`config.mk`:
```
export PLATFORM = asap7
export DESIGN_NAME = flag_branch_unit
export DESIGN_NICKNAME = d
export VERILOG_FILES = /design/src/rtl/flag_branch_unit_pkg.sv /design/src/rtl/flag_branch_unit_cond_eval.sv /design/src/rtl/flag_branch_unit.sv
export SDC_FILE = /design/constraint.sdc
export NUM_CORES = 1
export LEC_CHECK = 0
export ABC_CLOCK_PERIOD_IN_PS = 700
export BUFFER_PORTS_ARGS = -buffer_cell BUFx2_ASAP7_75t_R
export CORE_UTILIZATION = 50
export CORNER = TC
export CTS_BUF_LIST = BUFx8_ASAP7_75t_R
export CTS_CLUSTER_DIAMETER = 40
export CTS_CLUSTER_SIZE = 24
export DETAILED_ROUTE_END_ITERATION = 10
export GPL_TIMING_DRIVEN = 0
export PLACE_DENSITY = 0.84
export SLEW_MARGIN = 10
export SYNTH_ARGS = -nofsm -noshare
export SYNTH_HDL_FRONTEND = slang
export SYNTH_SLANG_ARGS = --single-unit
```
`constraint.sdc`:
```
# times in ps, capacitances in fF
create_clock -name clk -period 700 [get_ports clk]
set_clock_uncertainty 15 [all_clocks]
set_input_delay 35 -clock clk [delete_from_list [all_inputs] [get_ports clk]]
set_output_delay 35 -clock clk [all_outputs]
set_load 2 [all_outputs]
```
`src/rtl/flag_branch_unit_pkg.sv`:
```
// Shared definitions for the flag/branch unit: ALU opcode encoding, CCR bit
// positions and the flush FSM state type.
package flag_branch_unit_pkg;

   localparam logic [4:0] OP_NOP  = 5'd0;
   localparam logic [4:0] OP_SETC = 5'd1;
   localparam logic [4:0] OP_CLRC = 5'd2;
   localparam logic [4:0] OP_NOT  = 5'd3;
   localparam logic [4:0] OP_NEG  = 5'd4;
   localparam logic [4:0] OP_INC  = 5'd5;
   localparam logic [4:0] OP_DEC  = 5'd6;
   localparam logic [4:0] OP_MOV  = 5'd7;
   localparam logic [4:0] OP_SWAP = 5'd8;
   localparam logic [4:0] OP_ADD  = 5'd9;
   localparam logic [4:0] OP_SUB  = 5'd10;
   localparam logic [4:0] OP_AND  = 5'd11;
   localparam logic [4:0] OP_OR   = 5'd12;
   localparam logic [4:0] OP_SHL  = 5'd13;
   localparam logic [4:0] OP_SHR  = 5'd14;
   localparam logic [4:0] OP_LDM  = 5'd15;
   localparam logic [4:0] OP_LDD  = 5'd16;
   localparam logic [4:0] OP_STD  = 5'd17;
   localparam logic [4:0] OP_PUSH = 5'd18;
   localparam logic [4:0] OP_POP  = 5'd19;
   localparam logic [4:0] OP_JZ   = 5'd20;
   localparam logic [4:0] OP_JN   = 5'd21;
   localparam logic [4:0] OP_JC   = 5'd22;
   localparam logic [4:0] OP_JMP  = 5'd23;
   localparam logic [4:0] OP_CALL = 5'd24;
   localparam logic [4:0] OP_RET  = 5'd25;
   localparam logic [4:0] OP_RETI = 5'd26;

   localparam int FLG_C = 0;
   localparam int FLG_Z = 1;
   localparam int FLG_N = 2;
   localparam int FLG_V = 3;

   typedef enum logic {
      ST_IDLE  = 1'b0,
      ST_FLUSH = 1'b1
   } state_t;

endpackage

```
`src/rtl/flag_branch_unit_cond_eval.sv`:
```
// Combinational branch condition evaluation: decides whether a control-flow
// opcode is taken and which CCR flag a taken conditional jump consumes.
module branch_cond_eval
   import flag_branch_unit_pkg::*;
#(
   parameter int CTRL_W = 5
) (
   input  logic [CTRL_W-1:0] alu_control,
   input  logic [3:0]        ccr,
   output logic              taken,
   output logic [3:0]        clr_mask
);

   always_comb begin
      taken    = 1'b0;
      clr_mask = 4'b0000;
      case (alu_control)
         CTRL_W'(OP_JZ): begin
            taken = ccr[FLG_Z];
            clr_mask[FLG_Z] = ccr[FLG_Z];
         end
         CTRL_W'(OP_JN): begin
            taken = ccr[FLG_N];
            clr_mask[FLG_N] = ccr[FLG_N];
         end
         CTRL_W'(OP_JC): begin
            taken = ccr[FLG_C];
            clr_mask[FLG_C] = ccr[FLG_C];
         end
         CTRL_W'(OP_JMP), CTRL_W'(OP_CALL), CTRL_W'(OP_RET), CTRL_W'(OP_RETI): begin
            taken = 1'b1;
         end
         default: begin
            taken    = 1'b0;
            clr_mask = 4'b0000;
         end
      endcase
   end

endmodule

```
`src/rtl/flag_branch_unit.sv`:
```
// Execute-stage flag/branch unit: owns the CCR and its interrupt shadow, resolves
// jumps/calls/returns and drives a registered branch target plus multi-cycle flush.
module flag_branch_unit
   import flag_branch_unit_pkg::*;
#(
   parameter int CTRL_W       = 5,
   parameter int ADDR_W       = 16,
   parameter int FLUSH_CYCLES = 2
) (
   input  logic              clk,
   input  logic              rst,
   input  logic              valid_in,
   input  logic [CTRL_W-1:0] alu_control,
   input  logic [3:0]        alu_flags,
   input  logic [3:0]        flag_we,
   input  logic [ADDR_W-1:0] target,
   input  logic              int_req,
   output logic [3:0]        ccr,
   output logic              branch_taken,
   output logic [ADDR_W-1:0] branch_target,
   output logic              flush
);

   state_t              r_state;
   state_t              w_stateNext;
   logic [2:0]          r_flushCnt;
   logic [2:0]          w_flushCntNext;
   logic [3:0]          r_ccr;
   logic [3:0]          r_shadow;
   logic [3:0]          w_ccrNext;
   logic                r_branchTaken;
   logic [ADDR_W-1:0]   r_branchTarget;
   logic                w_accept;
   logic                w_take;
   logic                w_condTaken;
   logic [3:0]          w_clrMask;
   logic                w_aluOp;

   branch_cond_eval #(
      .CTRL_W(CTRL_W)
   ) u_cond (
      .alu_control(alu_control),
      .ccr        (r_ccr),
      .taken      (w_condTaken),
      .clr_mask   (w_clrMask)
   );

   // Jumps test the registered CCR, so a flag write only reaches a jump one cycle later.
   always_comb begin
      w_accept  = valid_in && (r_state == ST_IDLE);
      w_take    = w_accept && w_condTaken;
      w_aluOp   = (alu_control >= CTRL_W'(OP_NOT)) && (alu_control <= CTRL_W'(OP_SHR));
      w_ccrNext = r_ccr;
      if (w_accept) begin
         if (alu_control == CTRL_W'(OP_SETC)) begin
            w_ccrNext[FLG_C] = 1'b1;
         end else if (alu_control == CTRL_W'(OP_CLRC)) begin
            w_ccrNext[FLG_C] = 1'b0;
         end else if (w_aluOp) begin
            w_ccrNext = (r_ccr & ~flag_we) | (alu_flags & flag_we);
         end else if (alu_control == CTRL_W'(OP_RETI)) begin
            w_ccrNext = r_shadow;
         end else if (w_condTaken) begin
            w_ccrNext = r_ccr & ~w_clrMask;
         end
      end
   end

   always_comb begin
      w_stateNext    = r_state;
      w_flushCntNext = r_flushCnt;
      case (r_state)
         ST_IDLE: begin
            if (w_take) begin
               w_stateNext    = ST_FLUSH;
               w_flushCntNext = 3'(FLUSH_CYCLES);
            end
         end
         ST_FLUSH: begin
            if (r_flushCnt <= 3'd1) begin
               w_stateNext    = ST_IDLE;
               w_flushCntNext = 3'd0;
            end else begin
               w_flushCntNext = r_flushCnt - 3'd1;
            end
         end
         default: begin
            w_stateNext    = ST_IDLE;
            w_flushCntNext = 3'd0;
         end
      endcase
   end

   always_ff @(posedge clk or posedge rst) begin
      if (rst) begin
         r_state        <= ST_IDLE;
         r_flushCnt     <= 3'd0;
         r_ccr          <= 4'b0000;
         r_shadow       <= 4'b0000;
         r_branchTaken  <= 1'b0;
         r_branchTarget <= '0;
      end else begin
         r_state       <= w_stateNext;
         r_flushCnt    <= w_flushCntNext;
         r_ccr         <= w_ccrNext;
         r_branchTaken <= w_take;
         if (w_take) begin
            r_branchTarget <= target;
         end
         // Shadow captures the post-edge CCR so a same-cycle RETI or flag write is kept.
         if (int_req) begin
            r_shadow <= w_ccrNext;
         end
      end
   end

   assign ccr           = r_ccr;
   assign branch_taken  = r_branchTaken;
   assign branch_target = r_branchTarget;
   assign flush         = (r_state == ST_FLUSH);

endmodule
```
==> results.md, run 1 <==
* Count of final hold-check violations at 0
* Placed insts at roughly 310
* Max-Cap Viols at 0
* M3 WL at 208 µm
* Final setup vio count at 0
* Worst min path class: input pin to flop
* Unrepaired setup endpoints after global routing: no
* Required @ worst endpoint at between 700 and 800 ps
* Post-synthesis xor/xnor area fraction at 0.7207%
* Synthesized area per cell at 0.1349 µm²
* FP Rows at 25
* Crit path max fanout at 10
* DR WL/cell at between 1 and 1.5 µm
* Post-synthesis simple-gate area fraction at around a fifth
* Gpl congestion at 0.5168
* Chip height at about 9.0 µm
* Residual DRC at 0
* Area of the core at roughly 47 µm²
* CTS tree: built
* Element type at the critical path end: flop
* First-pass GRT wire length at between 700 and 800 µm
* Share of cells above drive strength 1 at between 40% and 50%
* TritonCTS Sinks at 29
* CTS resizes at 0
* R2r startpoint: flush$_DFF_PP0_
* F_max at roughly 3600 MHz
* Worst hold slack at 7.337 ps
* Commonest cells after routing, fill and taps aside: BUFx2 (54), INVx1 (35), DFFASRHQNx1 (29), TIEHIx1 (29), OA21x2 (20)
* Tmin final at 281.2 ps
* GR Overflow Total at 0
* Total I/O pin count at 55
* Commonest non-fill, non-tap cell in the layout: BUFx2
* Initial Util at 52.03%
* Depth of the CTS H-tree at 2
* Async set-reset flop share out of synthesis at 100.0%
* Yosys Warn Count at 1
* Register area share after synthesis at around 45%
* Hpwl dp at around 360 µm
* Max-slew headroom at a little over a quarter
* Port Buf Inserts at 53
* Synth cell types at 30
* Max VDD drop at 0.001249 V
* ANT cells at 0
* Worst R2R Path Depth at 7
* Final WS setup at between 400 and 500 ps
* WS Path Type: flop to flop
* Status: completed
* Fin. max-slew vios at 0
* Final antenna-violating net count at 0
* Leakage power at about 23 nW
* Clock Latency Late Sink at 46 ps
* Top Metal Used: M5
* Num CTS Buffers at 5
* Root buf cell: BUFx8
* Synthesis-to-finish area growth at 32.25%
* Area share of fa/ha/maj cells after synthesis at 0%
* Power Density at between 6000 and 7000 nW/µm²
* Reg2reg setup slack at roughly 420 ps
* Die width at roughly 9.0 µm
* Syn Inst Count at 180
* Worst-Margin Slew at between 200 and 250 ps
* Vias in the first global route at between 1500 and 2000
* Reg clk slew, reported paths at ~13 ps
* Largest net degree at the start of global routing at 30
* Post-CTS Repair Setup Buffers at 0
* Setup WS pre-CTS at 411.6 ps
* # nets final at between 300 and 400
* Final wirelength at between 400 and 500 µm
* Placed Area at 30.82 µm²
* CP Launch Type: flop
* CTS hold repair buffers at 0
* Post-route non-filler standard cell count at between 300 and 400
* Largest family of logic cells by synthesized area: simple AND/OR/NAND/NOR gates
* Gr usage total at 7.543%
* Clock buffer depth at 2
* Worst r2r dst: branch_target[4]$_DFFE_PP0P_
* WL M4 at 61 µm
* Setup TNS at 0 ps
* Drt via density at approximately 5.7
* Compound-cell area share of the yosys netlist at between 20% and 30%
* Die area at between 80 and 90 µm²
* DR iter-0 viols at 19
* Design area at ~32 µm²
* Via count at approximately 1800
* Mapped Area at ~24 µm²
* Critical Path End: branch_target[4]$_DFFE_PP0P_
* Origin of the worst setup path: flush$_DFF_PP0_
* Wl on M2 at 159 µm
* Hold path start: int_req
* Register bit total from synthesis at 29
* Critical Path AT at between 300 and 400 ps
* DR pass1 iterations at 4
* Fin crit share at 40.18%
* Synth Flop Type: DFFASRHQNx1
-- per-stage QoR --
stage | total power, mW | utilization [%]
3_3_place_gp | 0.1514 | 66.06
3_5_place_dp | 0.1521 | 66.06
2_1_floorplan | 0.1290 | -
6_report | 0.2025 | 68.81
4_1_cts | 0.2038 | 68.81
5_1_grt | 0.2098 | 68.81
-- where the power goes --
| group | total, mW | switching [mW] | internal (mW) |
|---|---|---|---|
| Sequential | 0.0766 | 0.00774 | 0.0689 |
| Clock | 0.0514 | 0.0173 | 0.0340 |
| Combinational | 0.0745 | 0.0366 | 0.0379 |
-- layout make-up --
class | count | area (µm²)
Fill cell | 249 | 14.55
Tie cell | 29 | 1.268
Buffer | 8 | 1.006
Multi-Input combinational cell | 105 | 10.56
Sequential cell | 29 | 10.99
Clock inverter | 1 | 0.05832
Clock buffer | 7 | 1.225
Timing Repair Buffer | 53 | 3.864
Inverter | 37 | 1.677
Tap cell | 50 | 1.458
-- flip-flops by register name, indices dropped and copies added, names as in the netlist --
register       cells
r_shadow           4
flush              1
r_flushCnt         3
branch_taken       1
ccr                4
branch_target     16
-- critical path, stage by stage, from the launching register on --
cell and delay, ps:
DFFASRHQNx1 77, AND2x2 43, NAND2x1 16, AO31x2 30, BUFx4f 26, INVx4 15, BUFx6f 23, OA21x2 26
-- cell families (layout without fill, tap and decap cells) --
kind of cell           count (synthesis)  after routing
AND/OR/NAND/NOR                       57             57
XOR/XNOR                               1              1
AO/OA/AOI/OAI                         47             47
flip-flops                            29             29
other                                  1             29
buffers and inverters                 45            106
-- synth_stat cells (2+ instances only) --
master	n	area [µm²]
AND2x2	6	0.5249
AND3x1	4	0.3499
AND4x1	2	0.2041
AO21x1	14	1.225
AO221x1	2	0.2916
AO31x2	2	0.4666
AO32x1	4	0.4666
AOI22x1	2	0.2916
BUFx6f	5	0.7290
DFFASRHQNx1	29	10.99
INVx1	35	1.531
NAND2x1	11	0.9623
NOR2x1	6	0.5249
OA21x2	20	2.041
OR2x2	17	1.487
OR3x1	5	0.4374
OR4x1	3	0.3062
-- layer usage --
| layer | GRT usage, % | vias up |
|---|---|---|
| M7 | 0 | - |
| M4 | 3.410 | 23 |
| M5 | 3.297 | 0 |
| M1 | - | 729 |
| M3 | 14.16 | 131 |
| M2 | 16.32 | 949 |
| M6 | 0 | 0 |
-- how the worst min path moves through the flow --
stage                               to  depth (start not counted)
3_3_place_gp          ccr[3]$_DFF_PP0_                          1
3_5_place_dp          ccr[3]$_DFF_PP0_                          1
2_1_floorplan  r_shadow[0]$_DFFE_PP0P_                          1
5_1_grt        r_shadow[3]$_DFFE_PP0P_                          2
4_1_cts        r_shadow[3]$_DFFE_PP0P_                          2
6_report       r_shadow[3]$_DFFE_PP0P_                          2
Note: power is estimated with default switching activity, not from simulation.
==> inputs of run 2 (changes only) <==
--- a/config.mk
+++ b/config.mk
@@ -5,16 +5,16 @@
 export SDC_FILE = /design/constraint.sdc
 export NUM_CORES = 1
 export LEC_CHECK = 0
-export ABC_CLOCK_PERIOD_IN_PS = 700
+export ABC_CLOCK_PERIOD_IN_PS = 256
 export BUFFER_PORTS_ARGS = -buffer_cell BUFx2_ASAP7_75t_R
-export CORE_UTILIZATION = 50
+export CORE_UTILIZATION = 49
 export CORNER = TC
 export CTS_BUF_LIST = BUFx8_ASAP7_75t_R
 export CTS_CLUSTER_DIAMETER = 40
 export CTS_CLUSTER_SIZE = 24
 export DETAILED_ROUTE_END_ITERATION = 10
 export GPL_TIMING_DRIVEN = 0
-export PLACE_DENSITY = 0.84
+export PLACE_DENSITY = 0.85
 export SLEW_MARGIN = 10
 export SYNTH_ARGS = -nofsm -noshare
 export SYNTH_HDL_FRONTEND = slang
==> constraint.sdc (replaced) <==
# times in ps, capacitances in fF
create_clock -name clk -period 256 [get_ports clk]
set_clock_uncertainty 15 [all_clocks]
set_input_delay 12.8 -clock clk [delete_from_list [all_inputs] [get_ports clk]]
set_output_delay 12.8 -clock clk [all_outputs]
set_load 2 [all_outputs]
==> results.md, run 2 (synthesis gave the netlist of run 1 again) <==
* Max-slew headroom at 25.40% (was 26.23%)
* Final Util at 72.74% (was 68.81%)
* Final setup vio count at 0 (unchanged)
* Drt via density at 5.734 (was 5.743)
* F_max at 3912 MHz (was 3556 MHz)
* Element type at the critical path end: flop (unchanged)
* Commonest cells after routing, fill and taps aside: BUFx2 (77), INVx1 (35), DFFASRHQNx1 (29), TIEHIx1 (29), OA21x2 (20) (was BUFx2 (54), INVx1 (35), DFFASRHQNx1 (29), TIEHIx1 (29), OA21x2 (20))
* Max reg flops at 16 (unchanged)
* Reg2reg setup slack at 0.4 ps (was 419 ps)
* Port Buf Inserts at 53 (unchanged)
* Max VDD drop at 0.004010 V (was 0.001249 V)
* Crit-path cells: OR4x1 -> AO21x1 -> AO31x2 -> BUFx3 -> OA211x2 -> INVx1 (was AND2x2 -> NAND2x1 -> AO31x2 -> BUFx4f -> INVx4 -> BUFx6f -> OA21x2)
* Worst r2r dst: r_flushCnt[1]$_DFFE_PP0P_ (was branch_target[4]$_DFFE_PP0P_)
* Fin. max-slew vios at 0 (unchanged)
* Origin of the worst setup path: ccr[1]$_DFF_PP0_ (was flush$_DFF_PP0_)
* Required @ worst endpoint at 270 ps (was 725 ps)
* TritonCTS Sinks at 29 (unchanged)
* Worst hold slack at 2.433 ps (was 7.337 ps)
* Hpwl dp at 369.1 µm (was 356 µm)
* GR Util M2 at 16.28% (was 16.32%)
* Chip height at 9.038 µm (was 8.967 µm)
* Clock buffer depth at 2 (unchanged)
* Peak per-stage delay on the critical path at 63 ps (was 77 ps)
* Crit path max fanout at 10 (unchanged)
* Slowest cell on crit path: DFFASRHQNx1 (unchanged)
* Die area at 81.69 µm² (was 80.41 µm²)
* Unrepaired setup endpoints after global routing: yes (was no)
* Register area at 10.99 µm² (unchanged)
* DR WL/cell at 1.445 µm (was 1.417 µm)
* Count of final hold-check violations at 0 (unchanged)
* R2r startpoint: ccr[1]$_DFF_PP0_ (was flush$_DFF_PP0_)
* Share of cells above drive strength 1 at 48.65% (was 43.49%)
* M3 Track Usage GR at 16.97% (was 14.16%)
* Die width at 9.038 µm (was 8.967 µm)
* Via count at 1984 (was 1832)
* Critical Path AT at 270 ps (was 306 ps)
* Worst R2R Path Depth at 6 (was 7)
* Area of the multi-input gates at 10.61 µm² (was 10.56 µm²)
* DR iter-0 viols at 25 (was 19)
* ANT cells at 0 (unchanged)
* Vias in the first global route at 2021 (was 1759)
* Residual DRC at 0 (unchanged)
* Area of the core at 47.02 µm² (was 46.66 µm²)
* Gr usage total at 8.181% (was 7.543%)
* Initial Util at 51.63% (was 52.03%)
* Fin crit share at 99.85% (was 40.18%)
* Gpl congestion at 0.5020 (was 0.5168)
* Depth of the CTS H-tree at 2 (unchanged)
* DR pass1 iterations at 3 (was 4)
* Synthesis-to-finish area growth at 40.90% (was 32.25%)
* CP Launch Type: flop (unchanged)
* Max-Cap Viols at 0 (unchanged)
* Final wirelength at 500 µm (was 452 µm)
* Worst-Margin Slew at 238.7 ps (was 236.1 ps)
* Largest net degree at the start of global routing at 30 (unchanged)
* Final antenna-violating net count at 0 (unchanged)
* Power Density at 16040 nW/µm² (was 6308 nW/µm²)
* CTS tree: built (unchanged)
* Clock Latency Late Sink at 46 ps (about the same)
* Commonest non-fill, non-tap cell in the layout: BUFx2 (unchanged)
* Root buf cell: BUFx8 (unchanged)
* Busiest layer in global routing: M3 (was M2)
* First-pass GRT wire length at 836 µm (was 765 µm)
* Num CTS Buffers at 5 (unchanged)
* GR Overflow Total at 0 (unchanged)
* Fill count at 252 (was 249)
* FP Rows at 25 (unchanged)
* Tmin final at 255.6 ps (was 281.2 ps)
* Total I/O pin count at 55 (unchanged)
* Status: completed (unchanged)
* Worst min path class: input pin to flop (unchanged)
* GR Util M4 at 2.865% (was 3.410%)
* Critical Path End: r_flushCnt[1]$_DFFE_PP0P_ (was branch_target[4]$_DFFE_PP0P_)
* Leakage power at 25.99 nW (was 23.26 nW)
* Reg clk slew, reported paths at 13 ps (about the same)
* WS Path Type: flop to flop (unchanged)
* # nets final at 328 (was 301)
-- run 2: worst min-delay path by stage --
stage	from	endpoint	slack [ps]	cells past startpoint
finish	int_req	r_shadow[0]$_DFFE_PP0P_	2	3
global placement	int_req	r_shadow[0]$_DFFE_PP0P_	35	2
global route	int_req	r_shadow[0]$_DFFE_PP0P_	3	3
CTS	int_req	r_shadow[0]$_DFFE_PP0P_	2	3
floorplan	int_req	r_shadow[0]$_DFFE_PP0P_	6	1
detailed placement	int_req	r_shadow[0]$_DFFE_PP0P_	36	2
-- run 2: metal layers --
layer  vias to the layer above  wire, µm
M1                         783         -
M2                        1051       169
M3                         111       252
M4                          39        45
M5                           0        33
M6                           0         0
M7                           -         0
-- run 2: cell type report --
type	count	area share [%]
flip-flops and latches	29	32.14
multi-input cells	105	31.03
repair buffers	80	17.39
inverters	37	4.945
well taps	50	4.263
tie cells	29	3.708
plain buffers	8	3.367
clock buffers	5	2.558
clock inverters	3	0.5968
-- run 2: per-stage QoR --
step	setup TNS, ps	power [mW]	setup WS (ps)	cells	cell area (µm²)
3_5_place_dp	-161.9	0.4175	-14.62	311	30.88
4_1_cts	0	0.5504	0.3225	346	34.09
2_1_floorplan	0	0.3534	2.144	208	25.56
6_report	0	0.5485	0.3926	346	34.20
5_1_grt	-56.99	0.5674	-4.911	346	34.20
3_3_place_gp	-154.1	0.4148	-14.32	311	30.88
-- run 2: repair_timing --
| item | CTS | global route |
|---|---|---|
| setup buffers | 4 | 0 |
| hold buffers | 23 | 0 |
| endpoints found under the setup margin | 18 | 17 |
| resized for setup | 2 | 1 |
| endpoints found under the hold margin | 22 | 0 |
| pin swaps | 0 | 0 |
-- run 2: power by group --
part           internal (mW)  leakage (nW)  switching (mW)  total (mW)
clock                 0.0700          1.40          0.0497       0.120
combinational          0.114          19.4           0.107       0.222
sequential             0.188          5.18          0.0188       0.207
-- run 2: worst max-delay path: cells and delay by family, from the launching register on --
family | cells | cell delay (ps)
buf+inv | 2 | 35
compound gates | 3 | 86
simple gates | 1 | 38
flops | 1 | 63
==> inputs of run 3 (changes only) <==
--- a/config.mk
+++ b/config.mk
@@ -5,16 +5,17 @@
 export SDC_FILE = /design/constraint.sdc
 export NUM_CORES = 1
 export LEC_CHECK = 0
-export ABC_CLOCK_PERIOD_IN_PS = 256
+export ABC_CLOCK_PERIOD_IN_PS = 290
 export BUFFER_PORTS_ARGS = -buffer_cell BUFx2_ASAP7_75t_R
-export CORE_UTILIZATION = 49
+export CORE_UTILIZATION = 50
 export CORNER = TC
 export CTS_BUF_LIST = BUFx8_ASAP7_75t_R
 export CTS_CLUSTER_DIAMETER = 40
 export CTS_CLUSTER_SIZE = 24
 export DETAILED_ROUTE_END_ITERATION = 10
+export GPL_ROUTABILITY_DRIVEN = 0
 export GPL_TIMING_DRIVEN = 0
-export PLACE_DENSITY = 0.85
+export PLACE_DENSITY = 0.84
 export SLEW_MARGIN = 10
 export SYNTH_ARGS = -nofsm -noshare
 export SYNTH_HDL_FRONTEND = slang
==> constraint.sdc (replaced) <==
# times in ps, capacitances in fF
create_clock -name clk -period 290 [get_ports clk]
set_clock_uncertainty 15 [all_clocks]
set_input_delay 14.5 -clock clk [delete_from_list [all_inputs] [get_ports clk]]
set_output_delay 14.5 -clock clk [all_outputs]
set_load 2 [all_outputs]
==> results.md, run 3 (synthesis gave the netlist of run 1 again) <==
* DR pass1 iterations at 4 (was 3)
* Hpwl dp at 356 µm (was 369.1 µm)
* Setup WS pre-CTS at 13.41 ps (was -14.62 ps)
* Port Buf Inserts at 53 (unchanged)
* TritonCTS Sinks at 29 (unchanged)
* Residual DRC at 0 (unchanged)
* Leakage power at 24.74 nW (was 25.99 nW)
* DR WL/cell at 1.426 µm (was 1.445 µm)
* DR iter-0 viols at 20 (was 25)
* Worst min path class: input pin to flop (unchanged)
* Critical Path AT at 306 ps (was 270 ps)
* CP Launch Type: flop (unchanged)
* FP Rows at 25 (unchanged)
* Max-slew headroom at 25.35% (was 25.40%)
* Setup TNS at 0 ps (unchanged)
* Max reg flops at 16 (unchanged)
* Root buf cell: BUFx8 (unchanged)
* Total I/O pin count at 55 (unchanged)
* Status: completed (unchanged)
* Via count at 1950 (was 1984)
* # nets final at 322 (was 328)
* WS Path Type: flop to flop (unchanged)
* Chip height at 8.967 µm (was 9.038 µm)
* Commonest cells after routing, fill and taps aside: BUFx2 (75), INVx1 (35), DFFASRHQNx1 (29), TIEHIx1 (29), OA21x2 (20) (was BUFx2 (77), INVx1 (35), DFFASRHQNx1 (29), TIEHIx1 (29), OA21x2 (20))
* Clock Latency Late Sink at 46 ps (about the same)
* Crit path max fanout at 10 (unchanged)
* First-pass GRT wire length at 829 µm (was 836 µm)
* Element type at the critical path end: flop (unchanged)
* WL M4 at 64 µm (was 45 µm)
* Total power at 496.0 µW (was 548.5 µW)
* Fill count at 231 (was 252)
* Clock buffer depth at 2 (unchanged)
* Final setup vio count at 0 (unchanged)
* Peak per-stage delay on the critical path at 77 ps (was 63 ps)
* Share of cells above drive strength 1 at 47.59% (was 48.65%)
* Crit-path cells: AND2x2 -> NAND2x1 -> AO31x2 -> BUFx4f -> INVx4 -> BUFx6f -> OA21x2 (was OR4x1 -> AO21x1 -> AO31x2 -> BUFx3 -> OA211x2 -> INVx1)
* M3 WL at 231 µm (was 252 µm)
* Reg clk slew, reported paths at 14 ps (was 13 ps)
* Power Density at 14750 nW/µm² (was 16040 nW/µm²)
* Initial Util at 52.03% (was 51.63%)
* Die area at 80.41 µm² (was 81.69 µm²)
* Commonest non-fill, non-tap cell in the layout: BUFx2 (unchanged)
* Final antenna-violating net count at 0 (unchanged)
* Die width at 8.967 µm (was 9.038 µm)
* Num CTS Buffers at 5 (unchanged)
* Final Util at 72.09% (was 72.74%)
* Slowest cell on crit path: DFFASRHQNx1 (unchanged)
* CTS tree: built (unchanged)
* Count of final hold-check violations at 0 (unchanged)
* Fin. max-slew vios at 0 (unchanged)
* Synthesis-to-finish area growth at 38.56% (was 40.90%)
* Max VDD drop at 0.003021 V (was 0.004010 V)
* Gr usage total at 8.110% (was 8.181%)
* Drt via density at 5.735 (was 5.734)
* Vias in the first global route at 1900 (was 2021)
* ANT cells at 0 (unchanged)
* F_max at 3553 MHz (was 3912 MHz)
* Max-Cap Viols at 0 (unchanged)
* Unrepaired setup endpoints after global routing: no (was yes)
* Final WS setup at 8.576 ps (was 0.3926 ps)
* Required @ worst endpoint at 315 ps (was 270 ps)
* Family with the most delay on the worst path: flip-flops (was compound AO/OA/AOI/OAI gates)
* Fin crit share at 97.04% (was 99.85%)
* CTS resizes at 0 (was 2)
* Tmin final at 281.4 ps (was 255.6 ps)
* GR Overflow Total at 0 (unchanged)
* WP buf/inv at 3 (was 2)
* Final wirelength at 485 µm (was 500 µm)
* Area of the core at 46.66 µm² (was 47.02 µm²)
* Depth of the CTS H-tree at 2 (unchanged)
* Wl on M2 at 168 µm (was 169 µm)
* Largest net degree at the start of global routing at 30 (unchanged)
* Worst-Margin Slew at 238.9 ps (was 238.7 ps)
[run 3: cell types whose count changed in the layout (fill, tap and decap cells not counted)]
cell / change
BUFx2: -2
INVx5: -1
BUFx6f: -1
AND2x2: +1
INVx2: -1
BUFx12f: -1
BUFx3: -3
BUFx8: +2
BUFx4f: +1
AND2x4: -1
[run 3: power breakdown]
group	switching, mW	internal, mW
Sequential	0.0189	0.166
Combinational	0.0915	0.0950
Clock	0.0421	0.0822
[run 3: area by class of cell]
class	count	area, µm²	area share, %
clock inverter	1	0.05832	0.1734
tap	50	1.458	4.335
sequential	29	10.99	32.68
tie	29	1.268	3.771
timing repair buffer	74	5.395	16.04
clock buffer	7	1.225	3.641
multi-input combinational	105	10.56	31.38
inverter	37	1.677	4.985
buffer	8	1.006	2.991
[run 3: metrics by stage]
| step | cell area [µm²] | hold slack [ps] | instances |
|---|---|---|---|
| floorplan | 25.50 | 7.398 | 208 |
| global placement | 30.82 | 36.25 | 311 |
| detailed placement | 30.82 | 36.63 | 311 |
| CTS | 33.64 | 1.369 | 340 |
| global route | 33.64 | 3.151 | 340 |
| finish | 33.64 | 2.105 | 340 |
[run 3: final timing paths]
path	from	endpoint	slack (ps)	depth (start not counted)
worst max-delay path	flush$_DFF_PP0_	branch_target[4]$_DFFE_PP0P_	9	7
worst min-delay path	flag_we[1]	ccr[1]$_DFF_PP0_	2	3
worst max register to register	flush$_DFF_PP0_	branch_target[4]$_DFFE_PP0P_	9	7
worst min register to register	ccr[3]$_DFF_PP0_	ccr[3]$_DFF_PP0_	47	1
max in group asynchronous	rst	r_shadow[0]$_DFFE_PP0P_	207	2
min in group asynchronous	rst	ccr[0]$_DFF_PP0_	11	2
[run 3: per-layer routing]
| metal | track usage [%] | up-vias | part of all wire (%) |
|---|---|---|---|
| M1 | - | 771 | - |
| M2 | 17.25 | 1020 | 35 |
| M3 | 15.94 | 136 | 48 |
| M4 | 3.463 | 23 | 13 |
| M5 | 3.132 | 0 | 4.1 |
| M6 | 0 | 0 | 0 |
| M7 | 0 | - | 0 |
[run 3: tightest hold or removal path, stage by stage]
cell and delay [ps]:
BUFx2 17, AO32x1 25, AO21x1 20
[run 3: repair_timing]
| action | CTS | global route |
|---|---|---|
| setup buffers | 0 | 0 |
| hold buffers | 21 | 0 |
| setup endpoints to repair | 0 | 0 |
| hold endpoints to repair | 22 | 0 |
